`config.mk`:
```
export PLATFORM = ihp-sg13g2
export DESIGN_NAME = vertex_sequencer
export DESIGN_NICKNAME = d
export VERILOG_FILES = /design/src/rtl/graphics_type_pkg.sv /design/src/rtl/vertex_sequencer_bank.sv /design/src/rtl/vertex_sequencer.sv
export SDC_FILE = /design/constraint.sdc
export NUM_CORES = 1
export LEC_CHECK = 0
export ABC_AREA = 1
export BUFFER_PORTS_ARGS = -buffer_cell sg13g2_buf_4
export CORE_UTILIZATION = 47
export DETAILED_ROUTE_END_ITERATION = 16
export PLACE_DENSITY = 0.67
export SETUP_SLACK_MARGIN = 0.5
export SLEW_MARGIN = 15
export SYNTH_ARGS = -nofsm -noshare
export SYNTH_HDL_FRONTEND = slang
export SYNTH_SLANG_ARGS = --single-unit
```
`constraint.sdc`:
```
create_clock -name clk -period 1.15 [get_ports clk]
set_input_delay 0.23 -clock clk [delete_from_list [all_inputs] [get_ports clk]]
set_output_delay 0.23 -clock clk [all_outputs]
set_load 0.02 [all_outputs]
```
`src/rtl/graphics_type_pkg.sv`:
```
// graphics_type: vertex types shared across the 3D pipeline.
//   vertex_3d_t - model-space vertex (x, y, z), signed 16-bit each
//   vertex_2d_t - projected screen vertex (x, y), signed 16-bit each
package graphics_type;

  typedef struct packed {
    logic signed [15:0] x;
    logic signed [15:0] y;
    logic signed [15:0] z;
  } vertex_3d_t;

  typedef struct packed {
    logic signed [15:0] x;
    logic signed [15:0] y;
  } vertex_2d_t;

endpackage

```
`src/rtl/vertex_sequencer_bank.sv`:
```
// vertex_bank: double-buffered 2D vertex store.
//   clk, rst           - clock, synchronous active-high reset (zeroes both banks)
//   front_sel          - bank currently shown to the rasterizer
//   wr_en/wr_idx/wr_vert - write port, always into the back bank (!front_sel)
//   rd_idx/rd_vert     - combinational read from the front bank
module vertex_bank
  import graphics_type::*;
#(
  parameter int NUM_VERTS = 8,
  parameter int IDX_W     = 3
) (
  input  logic             clk,
  input  logic             rst,
  input  logic             front_sel,
  input  logic             wr_en,
  input  logic [IDX_W-1:0] wr_idx,
  input  vertex_2d_t       wr_vert,
  input  logic [IDX_W-1:0] rd_idx,
  output vertex_2d_t       rd_vert
);

  vertex_2d_t mem_q [2][NUM_VERTS];
  vertex_2d_t mem_d [2][NUM_VERTS];

  // The front bank can never be the write target, so the rasterizer view
  // stays stable for the whole frame.
  always_comb begin
    mem_d = mem_q;
    if (wr_en) mem_d[~front_sel][wr_idx] = wr_vert;
  end

  always_ff @(posedge clk) begin
    if (rst) begin
      for (int b = 0; b < 2; b++)
        for (int i = 0; i < NUM_VERTS; i++)
          mem_q[b][i] <= '0;
    end else begin
      mem_q <= mem_d;
    end
  end

  assign rd_vert = mem_q[front_sel][rd_idx];

endmodule

```
`src/rtl/vertex_sequencer.sv`:
```
// vertex_sequencer: shares one rotate+project transform unit across all model
// vertices. A frame pulse accepted in IDLE latches model/angles, swaps banks
// if a finished batch is waiting, and issues vertices 0..NUM_VERTS-1. Results
// (any order, tagged by index) land in the back bank; done pulses after the
// last one.
//   frame, model_sel_in, angle_*_in    - frame start and requested setup
//   cfg_model_select, vtx_rd_idx/data  - scene_objects read side
//   xf_in_*, xf_ready, xf_angle_*      - transform issue side
//   xf_out_valid/idx/vert              - transform results
//   rd_idx/rd_vert                     - rasterizer front-bank read
//   busy, done, overrun                - status (overrun sticky until rst)
module vertex_sequencer
  import graphics_type::*;
#(
  parameter int NUM_VERTS = 8,
  parameter int IDX_W     = 3
) (
  input  logic                clk,
  input  logic                rst,
  input  logic                frame,
  input  logic [1:0]          model_sel_in,
  input  logic signed [15:0]  angle_x_in,
  input  logic signed [15:0]  angle_y_in,
  input  logic signed [15:0]  angle_z_in,
  output logic [1:0]          cfg_model_select,
  output logic [IDX_W-1:0]    vtx_rd_idx,
  input  vertex_3d_t          vtx_rd_data,
  output logic                xf_in_valid,
  input  logic                xf_ready,
  output vertex_3d_t          xf_in_vert,
  output logic [IDX_W-1:0]    xf_in_idx,
  output logic signed [15:0]  xf_angle_x,
  output logic signed [15:0]  xf_angle_y,
  output logic signed [15:0]  xf_angle_z,
  input  logic                xf_out_valid,
  input  logic [IDX_W-1:0]    xf_out_idx,
  input  vertex_2d_t          xf_out_vert,
  input  logic [IDX_W-1:0]    rd_idx,
  output vertex_2d_t          rd_vert,
  output logic                busy,
  output logic                done,
  output logic                overrun
);

  localparam logic [1:0] S_IDLE  = 2'd0;
  localparam logic [1:0] S_ISSUE = 2'd1;
  localparam logic [1:0] S_DRAIN = 2'd2;

  localparam logic [IDX_W-1:0] LAST_IDX = IDX_W'(NUM_VERTS - 1);
  localparam logic [IDX_W:0]   ALL_WR   = (IDX_W + 1)'(NUM_VERTS);

  logic [1:0]         state_q, state_d;
  logic [IDX_W-1:0]   issue_cnt_q, issue_cnt_d;
  logic [IDX_W:0]     wr_cnt_q, wr_cnt_d;
  logic               front_sel_q, front_sel_d;
  logic               back_valid_q, back_valid_d;
  logic               done_q, done_d;
  logic               overrun_q, overrun_d;
  logic [1:0]         model_q, model_d;
  logic signed [15:0] ang_x_q, ang_x_d, ang_y_q, ang_y_d, ang_z_q, ang_z_d;
  logic               wr_en;

  assign busy        = (state_q != S_IDLE);
  assign xf_in_valid = (state_q == S_ISSUE);
  assign vtx_rd_idx  = issue_cnt_q;
  assign xf_in_idx   = issue_cnt_q;
  assign xf_in_vert  = vtx_rd_data;

  // Results arriving while idle belong to no batch and are dropped.
  assign wr_en = xf_out_valid && busy;

  always_comb begin
    state_d      = state_q;
    issue_cnt_d  = issue_cnt_q;
    wr_cnt_d     = wr_cnt_q;
    front_sel_d  = front_sel_q;
    back_valid_d = back_valid_q;
    model_d      = model_q;
    ang_x_d      = ang_x_q;
    ang_y_d      = ang_y_q;
    ang_z_d      = ang_z_q;
    done_d       = 1'b0;
    overrun_d    = overrun_q;

    if (wr_en) wr_cnt_d = wr_cnt_q + 1'b1;
    // A frame while busy is refused; the running batch carries on untouched.
    if (frame && busy) overrun_d = 1'b1;

    case (state_q)
      S_IDLE: if (frame) begin
        model_d = model_sel_in;
        ang_x_d = angle_x_in;
        ang_y_d = angle_y_in;
        ang_z_d = angle_z_in;
        if (back_valid_q) begin
          front_sel_d  = ~front_sel_q;
          back_valid_d = 1'b0;
        end
        issue_cnt_d = '0;
        wr_cnt_d    = '0;
        state_d     = S_ISSUE;
      end
      S_ISSUE: if (xf_ready) begin
        issue_cnt_d = issue_cnt_q + 1'b1;
        if (issue_cnt_q == LAST_IDX) state_d = S_DRAIN;
      end
      // Looking at the next count lets done land the cycle after the final
      // writeback, with busy dropping in that same cycle.
      S_DRAIN: if (wr_cnt_d == ALL_WR) begin
        done_d       = 1'b1;
        back_valid_d = 1'b1;
        state_d      = S_IDLE;
      end
      default: state_d = S_IDLE;
    endcase
  end

  always_ff @(posedge clk) begin
    if (rst) begin
      state_q      <= S_IDLE;
      issue_cnt_q  <= '0;
      wr_cnt_q     <= '0;
      front_sel_q  <= 1'b0;
      back_valid_q <= 1'b0;
      done_q       <= 1'b0;
      overrun_q    <= 1'b0;
      model_q      <= '0;
      ang_x_q      <= '0;
      ang_y_q      <= '0;
      ang_z_q      <= '0;
    end else begin
      state_q      <= state_d;
      issue_cnt_q  <= issue_cnt_d;
      wr_cnt_q     <= wr_cnt_d;
      front_sel_q  <= front_sel_d;
      back_valid_q <= back_valid_d;
      done_q       <= done_d;
      overrun_q    <= overrun_d;
      model_q      <= model_d;
      ang_x_q      <= ang_x_d;
      ang_y_q      <= ang_y_d;
      ang_z_q      <= ang_z_d;
    end
  end

  assign cfg_model_select = model_q;
  assign xf_angle_x       = ang_x_q;
  assign xf_angle_y       = ang_y_q;
  assign xf_angle_z       = ang_z_q;
  assign done             = done_q;
  assign overrun          = overrun_q;

  vertex_bank #(.NUM_VERTS(NUM_VERTS), .IDX_W(IDX_W)) u_bank (
    .clk      (clk),
    .rst      (rst),
    .front_sel(front_sel_q),
    .wr_en    (wr_en),
    .wr_idx   (xf_out_idx),
    .wr_vert  (xf_out_vert),
    .rd_idx   (rd_idx),
    .rd_vert  (rd_vert)
  );

endmodule

```
==> results.sh, run 1 <==
export IMPL_crit_buf_inv=5
export IMPL_yosys_area_top_type="dfrbpq_1"
export IMPL_status="finished, violations left"
export IMPL_crit_top_cell="buf_8"
export IMPL_synth_seq_cells=575
export IMPL_final_min_clock_period_ns=1.68
export IMPL_cts_buffers=89
export IMPL_hold_violations=0
export IMPL_cp_slowest_cell="dfrbpq_2"
export IMPL_synth_top_area_frac=0.522
export IMPL_wirelength_um=124000
export IMPL_placed_cell_area_um2=65200
export IMPL_fin_nets=4897
export IMPL_max_cap_viol_count=0
export IMPL_cts_max_level=4
export IMPL_fillers=5423
export IMPL_rows=89
export IMPL_slew_viol_final=0
export IMPL_period_share=1.46
export IMPL_violations="fanout limit, setup timing"
export IMPL_final_cell_mix="o21ai_1, a21oi_1, inv_1"
export IMPL_crit_chain="inv_8, buf_16, buf_8, a21oi_1, o21ai_1, nand3_1, and2_1, a22oi_1, buf_2, buf_8"
export IMPL_power_leakage_uw=3.12
export IMPL_ant_nets=0
export IMPL_insertion_delay_ns=0.35
export IMPL_crit_required_ns=0.92
export IMPL_syn_avg_cell_area_um2=15.0
export IMPL_drv_fanout=1
export IMPL_dr_pass1_iters=4
export IMPL_dp_hpwl_um=92000
export IMPL_worst_setup_path_end_kind="output port"
export IMPL_wire_per_inst_um=26.0
export IMPL_cp_max_fo=5
export IMPL_cts_sinks=575
export IMPL_peakVddDrop_v=0.0253
export IMPL_slew_headroom=0.884
export IMPL_arrival_ns=1.45
export IMPL_grtUsageTotal=0.112
export IMPL_yosysSeqAreaShare=0.522
export IMPL_drc=0
export IMPL_globalRouteOverflowTotal=0
export IMPL_cts_buffer_depth=3
export IMPL_layout_setup_ws_ns=-0.533
export IMPL_skew_ns=0.0124
export IMPL_syn_inst=3593
export IMPL_die_area_um2=140000
export IMPL_regArea_um2=28200
export IMPL_yosysUniqueCellTypes=26
export IMPL_grt_max_degree=17
export IMPL_cts_tree="built"
export IMPL_drive_above_1_share=0.179
export IMPL_via_per_inst=5.64
export IMPL_vias=26800
export IMPL_first_global_vias=26500
export IMPL_setup_viol=544
export IMPL_synthToLayoutAreaGrowth_pct=37.4
export IMPL_fin_area_um2=74200
export IMPL_fp_dieW_um=374
export IMPL_drt_iter0_drc=1439
export IMPL_powerDensity_nw_per_um2=673
export IMPL_portBuffers=184
export IMPL_tightest_slew_ns=0.292
export IMPL_netlist_area_um2=54000
export IMPL_dp_slack_ns=-0.787
export IMPL_io_pins=281
export IMPL_place_congestion=0.544
export IMPL_start_util=0.474
export IMPL_cpPeakStageDelay_ns=0.21
export IMPL_die_height_um=374
export IMPL_multi_input_area_um2=18400
export IMPL_yosys_warnings=1
export IMPL_setup_tns_ns=-99.60
export IMPL_core_um2=114000
export IMPL_power_total_uw=49900
export IMPL_clk_pin_slew_ns=0.03
export IMPL_crit_family="buffers and inverters"
export IMPL_hold_class="in2reg"
export IMPL_grt_antenna_before_repair=0
export IMPL_rsz0062_at_grt="yes"
export IMPL_yosys_top_cells_area="dfrbpq_1, a21oi_1, o21ai_1"
export IMPL_tap_cells=0
export IMPL_grt_pass1_wl_um=185000
export IMPL_cts_root_buf="buf_16"
export IMPL_cts_hold_buffers=0
export IMPL_critPathKind="reg2out"
export IMPL_max_clock_freq_mhz=594
export IMPL_final_common_cell="o21ai_1"
export IMPL_diodes=0
export IMPL_start_kind="flop"
==> layout make-up <==
cell class | count | area share
Sequential cell | 575 | 0.380
Clock inverter | 1 | 0.0000734
Multi-Input combinational cell | 2019 | 0.247
Inverter | 581 | 0.0432
Timing Repair Buffer | 915 | 0.214
Tie cell | 575 | 0.0562
Clock buffer | 97 | 0.0593
==> synth_stat cells <==
master,instances
tiehi,1
o21ai_1,738
nand4_1,1
and2_1,16
inv_1,577
nor2_2,3
a221oi_1,1
nand2_2,2
nor3_2,1
and3_1,1
a22oi_1,7
buf_4,73
a21oi_2,1
nand3_1,257
nor2b_2,1
buf_8,61
nor3_1,10
nor2_1,9
inv_2,4
nor2b_1,1
a21oi_1,747
nand2_1,220
buf_2,83
dfrbpq_1,575
xnor2_1,3
buf_1,200
==> what timing repair did <==
action | 4_1_cts | 5_1_grt
endpoints found under the setup margin | 667 | 667
gates cloned | 0 | 0
setup buffers | 21 | 47
gates resized for setup | 194 | 186
pin swaps | 70 | 84
==> power breakdown <==
part           switching, uW  internal, uW  total, uW
Combinational           2080          1600       3670
Clock                   6200         12200      18400
Sequential               144         27700      27800
Total                   8420         41500      49900
==> kinds of logic (layout without fill, tap and decap cells) <==
kind of cell,after synthesis,after routing,share of synthesized area
and+or+nand+nor,522,522,0.0805
DFF,575,575,0.522
buffers and inverters,998,1594,0.146
AOI/OAI and AO/OA,1494,1494,0.251
other,1,575,0.000134
xor gates and xnor gates,3,3,0.000806
==> final timing paths <==
kind / from / end / slack (ns) / cells after the start
min reg2reg: u_bank.mem_q[478] / u_bank.mem_q[478] / 0.28 / 2
max: front_sel_q / rd_vert[29] / -0.53 / 10
max reg2reg: front_sel_q / u_bank.mem_q[421] / -0.26 / 12
min: angle_z_in[6] / xf_angle_z[6] / 0.09 / 3
==> stage by stage <==
stage | hold WS, ns | util | std cells
global route | 0.0172 | 0.652 | 4763
CTS | 0.0281 | 0.630 | 4716
floorplan | 0.266 | - | 4167
detailed placement | 0.278 | 0.573 | 4597
finish | 0.0898 | 0.652 | 4763
global placement | 0.274 | 0.573 | 4592
==> metal layers <==
metal	GRT usage	wire, um	vias up
Metal5	0	61	-
Metal1	-	-	14000
Metal4	0.00213	4740	8
Metal2	0.264	62900	12100
Metal3	0.189	56000	689
==> flip-flops by register name, indices dropped and copies added (netlist names) <==
name / count
back_valid_q: 1
cfg_model_select: 2
front_sel_q: 1
xf_angle_y: 16
vtx_rd_idx: 3
done: 1
xf_angle_z: 16
u_bank.mem_q: 512
overrun: 1
state_q: 2
wr_cnt_q: 4
xf_angle_x: 16
==> tightest hold or removal path, cell delays in order <==
cell	delay, ns
buf_4	0.06
o21ai_1	0.08
a21oi_1	0.03
Note: power is estimated with default switching activity, not from simulation.
==> run 2: changes to the inputs <==
==> constraint.sdc (replaced) <==
create_clock -name clk -period 1.15 [get_ports clk]
set_input_delay 0.115 -clock clk [delete_from_list [all_inputs] [get_ports clk]]
set_output_delay 0.115 -clock clk [all_outputs]
set_load 0.02 [all_outputs]
==> run 2 against run 1 <==
Against the previous run:
- combinational power rose by 2%
- total power is 0.17% higher
- largest cell class unchanged
- worst setup slack improved by 0.076 ns
- worst hold slack got worse by 0.020 ns
- the run still ends with fanout limit, setup timing unresolved
- wire length rose by 2.6%
- first-iteration DRC count increased by 6.7%
- sequential share of layout area decreased by 0.60 points
- clock skew rose by 0.0029 ns
- die area is the same
- sequential power is essentially flat
- critical path depth decreased by 1
==> results.sh, run 2 (synthesis results as in run 1) <==
export IMPL_r2r_end="u_bank.mem_q[483]"
export IMPL_wl_metal2_um=65400
export IMPL_first_global_vias=27100
export IMPL_synthToLayoutAreaGrowth_pct=39.6
export IMPL_violations="fanout limit, setup timing"
export IMPL_start_kind="flop"
export IMPL_diodes=0
export IMPL_crit_required_ns=1.03
export IMPL_setup_viol=530
export IMPL_max_clock_freq_mhz=622
export IMPL_cts_buffers=89
export IMPL_critPathKind="reg2out"
export IMPL_final_cell_count_no_fill=4855
export IMPL_regMostFlops="u_bank.mem_q"
export IMPL_vias=27400
export IMPL_wl_metal3_um=56200
export IMPL_layout_setup_ws_ns=-0.457
export IMPL_cp_max_fo=8
export IMPL_io_pins=281
export IMPL_grt_antenna_before_repair=0
export IMPL_tap_cells=0
export IMPL_cts_sinks=575
export IMPL_fin_util=0.662
export IMPL_grt_max_degree=17
export IMPL_slew_headroom=0.866
export IMPL_period_share=1.40
export IMPL_power_leakage_uw=3.07
export IMPL_hold_violations=0
export IMPL_core_um2=114000
export IMPL_die_area_um2=140000
export IMPL_fp_dieW_um=374
export IMPL_drt_iter0_drc=1535
export IMPL_drive_above_1_share=0.179
export IMPL_power_total_uw=50000
export IMPL_final_common_cell="o21ai_1"
export IMPL_skew_ns=0.0152
export IMPL_die_height_um=374
export IMPL_globalRouteOverflowTotal=0
export IMPL_topRoutingLayerUsed="Metal5"
export IMPL_drc=0
export IMPL_rrSetupSlack_ns=-0.18
export IMPL_setup_tns_ns=-51.69
export IMPL_dr_pass1_iters=5
export IMPL_via_per_inst=5.65
export IMPL_final_cell_mix="o21ai_1, a21oi_1, tiehi"
export IMPL_ant_nets=0
export IMPL_place_congestion=0.523
export IMPL_status="finished, violations left"
export IMPL_dp_hpwl_um=92200
export IMPL_cts_tree="built"
export IMPL_slew_viol_final=0
export IMPL_grt_pass1_wl_um=189000
export IMPL_arrival_ns=1.49
export IMPL_portBuffers=184
export IMPL_max_cap_viol_count=0
export IMPL_cts_buffer_depth=3
export IMPL_fin_nets=4989
export IMPL_placedCellCount=4601
export IMPL_cp_startpoint="front_sel_q"
export IMPL_r2r_start="front_sel_q"
export IMPL_hold_class="in2reg"
export IMPL_start_util=0.474
export IMPL_rows=89
export IMPL_insertion_delay_ns=0.34
export IMPL_reg2reg_depth=11
export IMPL_largest_reg_flops=512
export IMPL_tightest_slew_ns=0.335
export IMPL_crit_path_end="rd_vert[2]"
export IMPL_grtUsageTotal=0.115
export IMPL_cts_max_level=4
export IMPL_wirelength_um=127000
export IMPL_clk_pin_slew_ns=0.02
export IMPL_peakVddDrop_v=0.0225
export IMPL_hold_ws_ns=0.0698
export IMPL_powerDensity_nw_per_um2=664
export IMPL_worst_setup_path_end_kind="output port"
export IMPL_drv_fanout=1
export IMPL_cts_root_buf="buf_16"
export IMPL_metal4_length_um=5260
export IMPL_final_min_clock_period_ns=1.61
export IMPL_rsz0062_at_grt="yes"
export IMPL_wire_per_inst_um=26.1
==> run 2: worst min-delay path by stage <==
stage / from / end / slack (ns) / cells after the start
3_3_place_gp: vtx_rd_data[15] / xf_in_vert[15] / 0.23 / 0
5_1_grt: xf_out_vert[11] / u_bank.mem_q[363] / 0.009 / 4
3_5_place_dp: vtx_rd_data[15] / xf_in_vert[15] / 0.23 / 0
2_1_floorplan: model_sel_in[0] / cfg_model_select[0] / 0.25 / 2
6_report: frame / state_q[0] / 0.07 / 4
4_1_cts: xf_ready / vtx_rd_idx[0] / 0.009 / 5
==> run 2: power by group <==
group	switching, uW	internal [uW]	total [uW]
logic	2110	1620	3730
registers	138	27700	27800
clock network	6240	12200	18500
==> run 2: worst max-delay path, stage by stage (launching register included) <==
cell      delay [ns]
dfrbpq_2        0.25
buf_8           0.13
buf_16          0.09
buf_8           0.08
a21oi_2         0.06
o21ai_1         0.06
nand3_1         0.16
nand3_1         0.11
nand2_2         0.10
buf_8           0.10
==> run 2: metal layers <==
metal	up-vias	GRT usage
Metal1	14200	-
Metal2	12400	0.275
Metal3	788	0.189
Metal4	7	0.00246
Metal5	-	0
==> run 2: repair_timing <==
action,CTS,global route
pin swaps,77,48
hold endpoints to repair,126,1
resized for setup,243,182
setup endpoints to repair,667,667
setup buffers,37,42
hold buffers,76,1
==> run 2: cell type report <==
type                    instances  area (um^2)
multi-input cells            2019        18300
repair buffers               1007        17200
tie cells                     575         4170
clock buffers                  97         4400
clock inverters                 1         5.44
flip-flops and latches        575        28200
inverters                     581         3190
fillers                      5361        38400
==> run 2: through the flow <==
stage | cell area, um^2 | worst slack [ns]
6_report | 75400 | -0.457
5_1_grt | 75400 | -0.624
4_1_cts | 72900 | -0.487
3_5_place_dp | 64600 | -0.307
3_3_place_gp | 64600 | -0.161
2_1_floorplan | 59600 | 0.182
